--- config.mk ---
export PLATFORM = asap7
export DESIGN_NAME = lsu_ctrl
export DESIGN_NICKNAME = d
export VERILOG_FILES = /design/src/rtl/riscv_pkg.sv /design/src/rtl/lsu_align.sv /design/src/rtl/lsu_ctrl.sv
export SDC_FILE = /design/constraint.sdc
export NUM_CORES = 1
export LEC_CHECK = 0
export BUFFER_PORTS_ARGS = -buffer_cell BUFx4_ASAP7_75t_R
export CELL_PAD_IN_SITES_DETAIL_PLACEMENT = 1
export CELL_PAD_IN_SITES_GLOBAL_PLACEMENT = 2
export CORE_MARGIN = 3
export CORE_UTILIZATION = 33
export CORNER = TC
export DETAILED_ROUTE_END_ITERATION = 7
export GPL_ROUTABILITY_DRIVEN = 0
export PLACE_DENSITY = 0.89
export SYNTH_ARGS = -nofsm -noshare
export SYNTH_HDL_FRONTEND = slang
export SYNTH_SLANG_ARGS = --single-unit
--- constraint.sdc ---
# times in ps, capacitances in fF
create_clock -name clk -period 305 [get_ports clk]
set_input_delay 15.25 -clock clk [delete_from_list [all_inputs] [get_ports clk]]
set_output_delay 15.25 -clock clk [all_outputs]
set_load 1 [all_outputs]
--- src/rtl/riscv_pkg.sv ---
// Shared RISC-V definitions used by the load/store unit: funct3 access codes,
// LSU FSM state encoding, opcode constants and small decode helpers.
package riscv_pkg;

   localparam logic [2:0] F3_B  = 3'b000;
   localparam logic [2:0] F3_H  = 3'b001;
   localparam logic [2:0] F3_W  = 3'b010;
   localparam logic [2:0] F3_BU = 3'b100;
   localparam logic [2:0] F3_HU = 3'b101;

   localparam logic [6:0] OPC_LOAD  = 7'b0000011;
   localparam logic [6:0] OPC_STORE = 7'b0100011;

   typedef enum logic [1:0] {
      ST_IDLE     = 2'd0,
      ST_REQ      = 2'd1,
      ST_WAIT_RSP = 2'd2
   } lsu_state_e;

   function automatic logic f3_legal(input logic [2:0] f3);
      return (f3 == F3_B) || (f3 == F3_H) || (f3 == F3_W) ||
             (f3 == F3_BU) || (f3 == F3_HU);
   endfunction

   // Halfword needs addr[0]==0, word needs addr[1:0]==0.
   function automatic logic f3_misaligned(input logic [2:0] f3, input logic [1:0] a);
      return (((f3 == F3_H) || (f3 == F3_HU)) && a[0]) ||
             ((f3 == F3_W) && (a != 2'b00));
   endfunction

endpackage

--- src/rtl/lsu_align.sv ---
// Combinational lane logic for the LSU: store byte-lane replication and strobes,
// load lane select with sign/zero extension. Size/sign come from funct3.
module lsu_align
   import riscv_pkg::*;
(
   input  logic [2:0]  i_funct3,
   input  logic [1:0]  i_addr_lo,
   input  logic [31:0] i_st_data,
   input  logic [31:0] i_ld_word,
   output logic [31:0] o_st_data,
   output logic [3:0]  o_st_strb,
   output logic [31:0] o_ld_data
);

   logic [31:0] w_shifted;
   logic [7:0]  w_byte;
   logic [15:0] w_half;
   logic        w_unsigned;

   always_comb begin
      w_shifted  = i_ld_word >> {i_addr_lo, 3'b000};
      w_byte     = w_shifted[7:0];
      w_half     = i_addr_lo[1] ? i_ld_word[31:16] : i_ld_word[15:0];
      w_unsigned = i_funct3[2];
   end

   // funct3[1:0] carries the size; bit 2 only selects zero extension on loads.
   always_comb begin
      o_st_data = i_st_data;
      o_st_strb = 4'b1111;
      o_ld_data = i_ld_word;
      case (i_funct3[1:0])
         2'b00: begin
            o_st_data = {4{i_st_data[7:0]}};
            o_st_strb = 4'b0001 << i_addr_lo;
            o_ld_data = w_unsigned ? {24'd0, w_byte} : {{24{w_byte[7]}}, w_byte};
         end
         2'b01: begin
            o_st_data = {2{i_st_data[15:0]}};
            o_st_strb = i_addr_lo[1] ? 4'b1100 : 4'b0011;
            o_ld_data = w_unsigned ? {16'd0, w_half} : {{16{w_half[15]}}, w_half};
         end
         default: begin
            o_st_data = i_st_data;
            o_st_strb = 4'b1111;
            o_ld_data = i_ld_word;
         end
      endcase
   end

endmodule

--- src/rtl/lsu_ctrl.sv ---
// Load/store unit controller: valid/ready request + response handshake with data
// memory, pipeline stall, load write-back. Build macro: LSU_MISALIGN_TRAP_EN.
//
// state       | meaning
// ------------+----------------------------------------------------------
// ST_IDLE     | no access in flight; accepts mem_read ^ mem_write
// ST_REQ      | dmem_req_valid high, request fields held until ready
// ST_WAIT_RSP | load accepted by memory, waiting for dmem_rsp_valid
module lsu_ctrl
   import riscv_pkg::*;
#(
   parameter int TIMEOUT_CYCLES = 255
)(
   input  logic        clk,
   input  logic        rst_n,
   input  logic        mem_read,
   input  logic        mem_write,
   input  logic [2:0]  funct3,
   input  logic [31:0] addr,
   input  logic [31:0] wdata,
   input  logic [4:0]  rd_in,
   output logic        stall,
   output logic        load_valid,
   output logic [31:0] load_data,
   output logic [4:0]  rd_out,
   output logic        bus_err,
   output logic        misaligned,
   output logic        dmem_req_valid,
   input  logic        dmem_req_ready,
   output logic        dmem_we,
   output logic [31:0] dmem_addr,
   output logic [31:0] dmem_wdata,
   output logic [3:0]  dmem_wstrb,
   input  logic        dmem_rsp_valid,
   input  logic [31:0] dmem_rdata
);

   localparam int CW = (TIMEOUT_CYCLES < 2) ? 1 : $clog2(TIMEOUT_CYCLES + 1);
   localparam logic [CW-1:0] TC_LAST = CW'(TIMEOUT_CYCLES - 1);

   lsu_state_e  r_state;
   logic [31:0] r_addr;
   logic [31:0] r_wdata;
   logic [2:0]  r_funct3;
   logic [4:0]  r_rd;
   logic        r_we;
   logic [CW-1:0] r_cnt;
   logic        r_load_valid;
   logic [31:0] r_load_data;
   logic [4:0]  r_rd_out;
   logic        r_bus_err;
   logic        r_misaligned;

   logic        w_idle;
   logic        w_start;
   logic        w_both;
   logic        w_misal;
   logic        w_timeout;
   logic        w_in_req;
   logic [31:0] w_st_data;
   logic [3:0]  w_st_strb;
   logic [31:0] w_ld_data;

   assign w_idle    = (r_state == ST_IDLE);
   assign w_start   = w_idle & (mem_read ^ mem_write);
   assign w_both    = w_idle & mem_read & mem_write;
   assign w_in_req  = (r_state == ST_REQ);
   assign w_timeout = (TIMEOUT_CYCLES != 0) && (r_cnt == TC_LAST);

`ifdef LSU_MISALIGN_TRAP_EN
   assign w_misal = f3_misaligned(funct3, addr[1:0]);
`else
   assign w_misal = 1'b0;
`endif

   lsu_align u_align (
      .i_funct3  (r_funct3),
      .i_addr_lo (r_addr[1:0]),
      .i_st_data (r_wdata),
      .i_ld_word (dmem_rdata),
      .o_st_data (w_st_data),
      .o_st_strb (w_st_strb),
      .o_ld_data (w_ld_data)
   );

   always_ff @(posedge clk) begin
      if (!rst_n) begin
         r_state      <= ST_IDLE;
         r_addr       <= '0;
         r_wdata      <= '0;
         r_funct3     <= '0;
         r_rd         <= '0;
         r_we         <= 1'b0;
         r_cnt        <= '0;
         r_load_valid <= 1'b0;
         r_load_data  <= '0;
         r_rd_out     <= '0;
         r_bus_err    <= 1'b0;
         r_misaligned <= 1'b0;
      end else begin
         r_load_valid <= 1'b0;
         r_bus_err    <= 1'b0;
         r_misaligned <= 1'b0;
         case (r_state)
            ST_IDLE: begin
               if (w_both) begin
                  r_bus_err <= 1'b1;
               end else if (w_start) begin
                  if (!f3_legal(funct3)) begin
                     r_bus_err <= 1'b1;
                  end else if (w_misal) begin
                     r_misaligned <= 1'b1;
                  end else begin
                     r_addr   <= addr;
                     r_wdata  <= wdata;
                     r_funct3 <= funct3;
                     r_rd     <= rd_in;
                     r_we     <= mem_write;
                     r_cnt    <= '0;
                     r_state  <= ST_REQ;
                  end
               end
            end
            // A handshake in the last allowed cycle still completes.
            ST_REQ: begin
               r_cnt <= r_cnt + 1'b1;
               if (dmem_req_ready) begin
                  r_state <= r_we ? ST_IDLE : ST_WAIT_RSP;
               end else if (w_timeout) begin
                  r_bus_err <= 1'b1;
                  r_state   <= ST_IDLE;
               end
            end
            ST_WAIT_RSP: begin
               r_cnt <= r_cnt + 1'b1;
               if (dmem_rsp_valid) begin
                  r_load_valid <= 1'b1;
                  r_load_data  <= w_ld_data;
                  r_rd_out     <= r_rd;
                  r_state      <= ST_IDLE;
               end else if (w_timeout) begin
                  r_bus_err <= 1'b1;
                  r_state   <= ST_IDLE;
               end
            end
            default: r_state <= ST_IDLE;
         endcase
      end
   end

   assign stall          = w_start | ~w_idle;
   assign load_valid     = r_load_valid;
   assign load_data      = r_load_data;
   assign rd_out         = r_rd_out;
   assign bus_err        = r_bus_err;
   assign misaligned     = r_misaligned;

   // Request fields are forced to zero outside ST_REQ so the bus sees no stale lanes.
   assign dmem_req_valid = w_in_req;
   assign dmem_we        = w_in_req & r_we;
   assign dmem_addr      = w_in_req ? {r_addr[31:2], 2'b00} : 32'd0;
   assign dmem_wdata     = (w_in_req & r_we) ? w_st_data : 32'd0;
   assign dmem_wstrb     = (w_in_req & r_we) ? w_st_strb : 4'd0;

endmodule

==> results of run 1 <==
[report_power, final]
part	switching [uW]	internal [uW]	total (uW)
clock network	242	399	641
logic	174	213	388
registers	36.1	526	562
total	452	1140	1590
[stage by stage]
stage / instance area [um2] / hold slack (ps)
3_3_place_gp: 119 / 58.5
6_report: 150 / 4.03
5_1_grt: 150 / 0.102
2_1_floorplan: 97.2 / 34.7
4_1_cts: 142 / 0.355
3_5_place_dp: 119 / 58.8
[how the worst max path moves through the flow]
| stage | from | slack (ps) | cells past startpoint | endpoint |
|---|---|---|---|---|
| CTS | r_funct3[1] | -4 | 5 | dmem_wdata[10] |
| finish | r_state[1] | -1 | 6 | dmem_wdata[23] |
| global route | r_state[1] | -13 | 6 | dmem_wdata[2] |
| floorplan | r_addr[1] | 58 | 6 | load_data[7] |
| detailed placement | r_state[1] | 29 | 5 | r_rd[2] |
| global placement | r_state[1] | 33 | 5 | r_wdata[6] |
[cells in the final DEF, fill, tap and decap left out, drive strengths merged, types with 9 or more instances in the layout]
| cell type | netlist | layout |
|---|---|---|
| BUF | 72 | 503 |
| OA211 | 125 | 125 |
| DFFHQN | 122 | 122 |
| NAND2 | 85 | 85 |
| INV | 64 | 75 |
| OA21 | 62 | 62 |
| NOR2 | 40 | 40 |
| OR2 | 39 | 39 |
| AO221 | 31 | 31 |
| AO21 | 29 | 29 |
| AND2 | 16 | 16 |
| OR3 | 11 | 11 |
| AND3 | 9 | 9 |
[kinds of logic (layout without fill, tap and decap cells)]
kind of cell / count (synthesis) / in the layout / synth area share (%)
buf+inv: 136 / 580 / 10.2
compound gates: 277 / 277 / 34.2
flops: 122 / 122 / 36.6
xor+xnor: 1 / 1 / 0.180
simple gates: 206 / 206 / 18.8
other cells: 1 / 3 / 0.0451
[worst max-delay path, cell delays in order (launching register included)]
cell and delay [ps]:
DFFHQNx1 59, INVx2 11, OR3x2 43, BUFx6f 30, INVx4 13, OA211x2 29, BUFx6f 17
[metal layers]
layer	GRT usage [%]	vias to the layer above	share of wire, %
M7	0	-	0
M6	0	0	0
M5	4.12	0	8.3
M4	3.89	142	11
M3	14.7	554	47
M2	14.7	4902	34
M1	-	3483	-
[flip-flops by register name (all words and copies together), names as in the netlist, 2 cells and up]
register	flops
r_rd	5
load_data	32
r_addr	32
r_cnt	8
r_funct3	3
rd_out	5
r_state	2
r_wdata	32
[cell type report]
type / instances / area (um2)
multi-input combinational: 484 / 53.4
clock inverter: 9 / 1.41
timing repair inverter: 4 / 0.321
fill: 1936 / 136
tap: 124 / 3.62
clock buffer: 23 / 5.44
tie: 3 / 0.131
sequential: 122 / 35.6
inverter: 64 / 3.05
timing repair buffer: 480 / 47.5
[timing repair]
action | CTS | global route
gates cloned | 6 | 9
setup buffers | 16 | 10
gates resized for setup | 40 | 172
hold endpoints to repair | 109 | 16
pin swaps | 2 | 17
endpoints found under the setup margin | 67 | 98
hold buffers | 189 | 16
==> flow_summary.json, run 1 <==
{
  "clk_pin_slew_ps": 18,
  "crit_path_end_kind": "output pin",
  "grt_pass1_wl_um": 5070,
  "grtUsageTotal_pct": 7.62,
  "hold_depth": 4,
  "num_antenna_cells": 0,
  "dp_slack_ps": 28.7,
  "hold-path-endpoint": "r_wdata[17]",
  "r2r_cells": 8,
  "grt_pass1_vias": 8689,
  "final_cells": 1313,
  "violations": "negative setup slack",
  "m2_length_um": 1270,
  "synth_commonest_cells": "125 x OA211x2, 122 x DFFHQNx1, 85 x NAND2x1",
  "clock-skew-final_ps": 6.43,
  "cp_max_fo": 6,
  "synth.avg_cell_area_um2": 0.131,
  "slew_viol_final": 0,
  "grt_max_degree": 99,
  "clk_latency_ps": 84,
  "yosysMostFrequentCell": "OA211x2",
  "fin_crit_ps": 306,
  "drt-wirelength-per-cell_um": 2.86,
  "syn_to_final_growth_pct": 55.0,
  "io_pins": 221,
  "htreeDepth": 4,
  "status": "finished, violations left",
  "maxClockFrequency_mhz": 3260,
  "setup_violations": 7,
  "syn_inst": 743,
  "critPathArrivalTime_ps": 291,
  "drive_above_1_share_pct": 68.2,
  "layout.nets": 1286,
  "die_h_um": 23.2,
  "cp.required_ps": 290,
  "hp-start": "wdata[17]",
  "die_w_um": 23.2,
  "vias_per_cell": 6.92,
  "ys_warn_count": 1,
  "maxSlewHeadroom_pct": 62.6,
  "r2r_slack_ps": -0.5,
  "synthArstFlopShare_pct": 0,
  "ys_seq_area_share_pct": 36.6,
  "drtAntennaViolNets": 0,
  "synth_cell_types": 33,
  "portBuffers": 217,
  "hold_path.class": "input pin to flop",
  "place_hpwl_um": 2410,
  "p_per_area_nw_per_um2": 10600,
  "synth_area_leaders": "DFFHQNx1 37%, OA211x2 15%, NAND2x1 7.7%",
  "num_rows": 62,
  "vias": 9081,
  "drt-pass1-iter-count": 4,
  "routed_wl_um": 3760,
  "drt_iter0_drc": 202,
  "fin_crit_sh_pct": 100,
  "finalHoldViolations": 0,
  "initial_core_util_pct": 33.9,
  "rsz0062_at_grt": "true",
  "wl_m4_um": 419,
  "cts_buffers": 17,
  "fin_ws_ps": -1.32,
  "setup_tns_ps": -4.88,
  "synth_flop_cell": "DFFHQNx1",
  "root_buffer": "BUFx4",
  "dp.cells": 1036,
  "coreArea_um2": 287,
  "power.total_uw": 1590,
  "p_leak_uw": 0.168,
  "cap_viol_max_count": 0,
  "tightest_slew_ps": 120,
  "cts_sinks": 122,
  "worst_r2r_endpoint": "load_data[6]",
  "critPathKind": "flop to output pin",
  "grt.overflow.total": 0,
  "vdd_drop_max_uv": 4590,
  "post-route-util_pct": 52.5,
  "die_area_um2": 536,
  "route.detailed.drc": 0,
  "route.m3.wl_um": 1750,
  "synth-seq-cells": 122,
  "ctsLongestPathBuffers": 2,
  "netlist_area_um2": 97.1,
  "startpoint_type": "flop",
  "cts_tree": "done",
  "yosys.area.top_type": "DFFHQNx1",
  "rr_startpoint": "r_state[1]",
  "yosysTopAreaCellShare_pct": 36.6
}
No activity file was read; power rests on OpenSTA's default activity.
==> run 2, diff against run 1 <==
==> constraint.sdc (replaced) <==
# times in ps, capacitances in fF
create_clock -name clk -period 305 [get_ports clk]
set_input_delay 61 -clock clk [delete_from_list [all_inputs] [get_ports clk]]
set_output_delay 61 -clock clk [all_outputs]
set_load 1 [all_outputs]
==> flow_summary.json, run 2 (same netlist as run 1, synthesis figures left out) <==
{
  "crit_path_end_kind": "output pin",
  "clock-skew-final_ps": 5.32,
  "portBuffers": 217,
  "cts_buffers": 17,
  "drt_iter0_drc": 285,
  "num_rows": 62,
  "clk_pin_slew_ps": 21,
  "drtAntennaViolNets": 0,
  "finalHoldViolations": 0,
  "cap_viol_max_count": 0,
  "r2r_cells": 9,
  "grt.m2_usage_pct": 14.5,
  "layout_common_cells": "149 x BUFx4, 125 x OA211x2, 121 x DFFHQNx1",
  "cts_sinks": 122,
  "place_hpwl_um": 2430,
  "grtUsageTotal_pct": 7.20,
  "num-fill-cells": 1761,
  "fin_crit_sh_pct": 118,
  "die_h_um": 23.2,
  "critPathKind": "flop to output pin",
  "tightest_slew_ps": 116,
  "dp.cells": 1044,
  "violations": "negative setup slack",
  "p_per_area_nw_per_um2": 10700,
  "die_w_um": 23.2,
  "drt-wirelength-per-cell_um": 3.03,
  "hp-start": "addr[14]",
  "grt.overflow.total": 0,
  "power.total_uw": 1460,
  "htreeDepth": 4,
  "p_int_uw": 1010,
  "maxSlewHeadroom_pct": 63.7,
  "startpoint_type": "flop",
  "initial_core_util_pct": 33.9,
  "hold_path.class": "input pin to flop",
  "fin_crit_ps": 359,
  "layout.nets": 1083,
  "place_area_um2": 120,
  "gr-usage-m3_pct": 12.3,
  "cp-endpoint": "dmem_wdata[31]",
  "ctsLongestPathBuffers": 2,
  "vdd_drop_max_uv": 3960,
  "status": "finished, violations left",
  "p_leak_uw": 0.156,
  "cp_max_fo": 5,
  "maxClockFrequency_mhz": 2780,
  "hold_ws_ps": 12.4,
  "setup_violations": 69,
  "worst_r2r_endpoint": "r_wdata[4]",
  "critPathLaunch": "r_state[1]",
  "p_sw_uw": 447,
  "grt_pass1_wl_um": 4700,
  "drt-pass1-iter-count": 4,
  "io_pins": 221,
  "slew_viol_final": 0,
  "cp.required_ps": 244,
  "final_cells": 1110,
  "syn_to_final_growth_pct": 40.4,
  "clk_latency_ps": 84,
  "path_cells": "INVx2 > OR3x2 > BUFx6f > BUFx12f > AOI211x1 > BUFx4f",
  "coreArea_um2": 287,
  "die_area_um2": 536,
  "fin_ws_ps": -54.2,
  "routed_wl_um": 3360,
  "switching_share_pct": 30.6,
  "root_buffer": "BUFx4",
  "final_area_um2": 136,
  "num_antenna_cells": 0,
  "cts_tree": "done",
  "pwr-share-clk_pct": 38.3,
  "m4_usage_pct": 3.86,
  "grt_max_degree": 71,
  "vias_per_cell": 7.19,
  "cp_slowest_cell": "DFFHQNx1",
  "grt_pass1_vias": 7544,
  "layout_commonest_cell": "BUFx4",
  "critPathArrivalTime_ps": 298,
  "rr_startpoint": "r_state[1]",
  "vias": 7980,
  "r2r_slack_ps": 4,
  "combPwrFrac_pct": 23.2,
  "pwr-share-seq_pct": 38.5,
  "busiest_layer": "M2",
  "rsz0062_at_grt": "true",
  "slowest_delay_ps": 59,
  "route.detailed.drc": 0,
  "drive_above_1_share_pct": 62.7
}
run 2: area by class of cell:
type	instances	area, um2	share of cell area, %
clock inverters	13	2.13	1.56
inverters	64	3.06	2.25
multi-input cells	484	54.0	39.6
repair inverters	3	0.277	0.203
well taps	124	3.62	2.65
clock buffers	19	4.01	2.94
tie cells	3	0.131	0.0963
flip-flops and latches	122	35.6	26.1
repair buffers	278	33.4	24.5
run 2: worst min path at each step:
stage	endpoint	slack (ps)	cells after the start
final	r_addr[14]	12	2
after global routing	r_addr[17]	6	2
after CTS	r_addr[14]	10	2
after detailed placement	r_cnt[6]	69	2
after global placement	r_cnt[6]	69	2
after floorplan	r_cnt[6]	67	2
run 2: worst max-delay path, delay by kind of cell, from the launching register on:
family,cells,cell delay [ps]
simple gates,1,45
buf+inv,4,84
compound gates,1,22
flops,1,59
run 2: repair_timing:
item	4_1_cts	5_1_grt
hold buffers	0	0
endpoints found under the hold margin	0	0
setup buffers	12	9
gates cloned	11	3
pin swaps	5	10
setup endpoints to repair	68	77
gates resized for setup	97	137
run 2: power by group through the flow:
stage / registers [uW] / clock network, uW / logic [uW]
3_3_place_gp: 572 / 0 / 293
4_1_cts: 556 / 564 / 318
5_1_grt: 563 / 581 / 354
2_1_floorplan: 567 / 0 / 225
3_5_place_dp: 572 / 0 / 295
6_report: 561 / 557 / 338
run 2: stage by stage:
stage,TNS (ps),setup WS (ps),util (%)
floorplan,0,27.3,-
global route,-3620,-67.7,47.5
CTS,-2545,-56.7,45.4
detailed placement,0,19.0,41.7
finish,-2738,-54.2,47.5
global placement,0,19.8,41.7
run 2: routing by layer:
layer  routed length (um)  vias to the layer above
M7                      0                        -
M6                      0                        0
M5                    342                        0
M4                    374                      141
M3                   1410                      438
M2                   1240                     4323
M1                      -                     3078
==> run 3, diff against run 2 <==
--- a/config.mk
+++ b/config.mk
@@ -11,6 +11,7 @@
 export CORE_MARGIN = 3
 export CORE_UTILIZATION = 33
 export CORNER = TC
+export CTS_CLUSTER_DIAMETER = 5
 export DETAILED_ROUTE_END_ITERATION = 7
 export GPL_ROUTABILITY_DRIVEN = 0
 export PLACE_DENSITY = 0.89
==> constraint.sdc (replaced) <==
# times in ps, capacitances in fF
create_clock -name clk -period 305 [get_ports clk]
set_input_delay 30.5 -clock clk [delete_from_list [all_inputs] [get_ports clk]]
set_output_delay 30.5 -clock clk [all_outputs]
set_load 1 [all_outputs]
==> flow_summary.json, run 3 (same netlist as run 1, synthesis figures left out) <==
{
  "layout_commonest_cell": "BUFx4",
  "initial_core_util_pct": 33.9,
  "p_sw_uw": 462,
  "layout_common_cells": "158 x BUFx4, 128 x BUFx2, 125 x OA211x2",
  "routed_wl_um": 3500,
  "grt_pass1_wl_um": 4840,
  "r2r_slack_ps": -26,
  "startpoint_type": "flop",
  "die_area_um2": 536,
  "hp-start": "wdata[10]",
  "crit_path_end_kind": "flop",
  "setup_violations": 77,
  "cp.required_ps": 374,
  "vias": 8595,
  "slowest_delay_ps": 56,
  "root_buffer": "BUFx4",
  "cp_max_fo": 73,
  "die_w_um": 23.2,
  "finalHoldViolations": 0,
  "grt_pass1_vias": 8135,
  "cts_sinks": 122,
  "final_area_um2": 144,
  "clock-skew-final_ps": 6.55,
  "drive_above_1_share_pct": 66.0,
  "fin_crit_ps": 331,
  "drt-pass1-iter-count": 4,
  "drt_iter0_drc": 228,
  "cts_buffers": 17,
  "wl_m4_um": 349,
  "pwr-share-seq_pct": 35.9,
  "multi_input_area_um2": 53.6,
  "rr_startpoint": "r_state[0]",
  "route.detailed.drc": 0,
  "cts_tree": "done",
  "vdd_drop_max_uv": 4790,
  "critPathBufInv": 4,
  "slew_viol_final": 0,
  "post-route-util_pct": 50.4,
  "syn_to_final_growth_pct": 48.7,
  "tightest_slew_ps": 166,
  "hold_depth": 3,
  "grtUsageTotal_pct": 7.29,
  "vias_per_cell": 7.00,
  "p_per_area_nw_per_um2": 10800,
  "crit_family": "simple AND/OR/NAND/NOR gates",
  "place_area_um2": 119,
  "grt_max_degree": 74,
  "switching_share_pct": 29.5,
  "fin_ws_ps": -26.2,
  "critPathArrivalTime_ps": 400,
  "num-fill-cells": 1864,
  "cap_viol_max_count": 0,
  "ctsLongestPathBuffers": 2,
  "status": "finished, violations left",
  "coreArea_um2": 287,
  "maxSlewHeadroom_pct": 48.1,
  "seqCellArea_um2": 35.6,
  "fin_crit_sh_pct": 109,
  "route.m3.wl_um": 1540,
  "cp_slowest_cell": "DFFHQNx1",
  "drt-wirelength-per-cell_um": 2.85,
  "m2_length_um": 1270,
  "final_cells": 1227,
  "io_pins": 221,
  "combPwrFrac_pct": 22.7,
  "power.total_uw": 1570,
  "hold_ws_ps": 4.76,
  "dp.cells": 1040,
  "hold_path.class": "input pin to flop",
  "htreeDepth": 4,
  "hold-path-endpoint": "r_wdata[10]",
  "cp_common_cell": "BUFx3",
  "clk_latency_ps": 84,
  "num_antenna_cells": 0,
  "rsz0062_at_grt": "true",
  "grt.overflow.total": 0,
  "place_hpwl_um": 2400,
  "drtAntennaViolNets": 0,
  "r2r_cells": 8,
  "num_rows": 62,
  "maxClockFrequency_mhz": 3020,
  "worst_r2r_endpoint": "r_addr[4]",
  "pwr-share-clk_pct": 41.5,
  "p_int_uw": 1100,
  "critPathKind": "flop to flop",
  "path_cells": "BUFx3 > BUFx3 > BUFx3 > NAND2x1 > OR3x1 > BUFx16f > NAND2x1 > OA211x2",
  "p_leak_uw": 0.159,
  "layout.nets": 1200,
  "portBuffers": 217,
  "die_h_um": 23.2,
  "clk_pin_slew_ps": 16,
  "violations": "negative setup slack"
}
-- run 3: how the worst max path moves through the flow --
stage                           from             end  cells past startpoint
after floorplan           r_state[1]  dmem_wdata[17]                      7
after global placement      mem_read         r_rd[3]                      6
after detailed placement    mem_read         r_rd[2]                      6
after CTS                 r_state[0]  dmem_wdata[27]                      5
after global routing      r_state[1]  dmem_wdata[31]                      6
final                     r_state[0]       r_addr[4]                      8
-- run 3: timing repair --
action / in CTS / in global routing
hold buffers: 108 / 19
pin swaps: 4 / 8
endpoints found under the hold margin: 68 / 19
setup buffers: 10 / 13
gates cloned: 3 / 4
setup endpoints to repair: 68 / 69
gates resized for setup: 69 / 123
-- run 3: worst reg2reg max path: cells and delay by family (launching register included) --
family / cells / stage delay, ps
simple gates: 3 / 141
compound gates: 1 / 34
buf+inv: 4 / 86
flops: 1 / 56
-- run 3: area by class of cell --
class / count / share of cell area, %
timing repair inverter: 1 / 0.0606
timing repair buffer: 397 / 28.0
inverter: 64 / 2.10
clock inverter: 11 / 1.93
clock buffer: 21 / 3.54
tap: 124 / 2.50
multi-input combinational: 484 / 37.2
tie: 3 / 0.0909
sequential: 122 / 24.7
-- run 3: metal layers --
metal / global-route usage (%) / up-vias
M3: 12.8 / 465
M7: 0 / -
M1: - / 3311
M6: 0 / 0
M2: 14.7 / 4670
M5: 4.91 / 4
M4: 3.68 / 145
-- run 3: stage by stage --
step | setup WS (ps) | setup TNS, ps
after floorplan | 57.8 | 0
after global placement | 35.9 | 0
after detailed placement | 33.6 | 0
after CTS | -21.6 | -694
after global routing | -33.4 | -1634
final | -26.2 | -1048
-- run 3: power groups by stage --
stage	sequential [uW]	clock (uW)	combinational, uW
5_1_grt	563	669	371
3_5_place_dp	572	0	291
3_3_place_gp	572	0	288
2_1_floorplan	567	0	225
4_1_cts	556	654	328
6_report	561	650	355
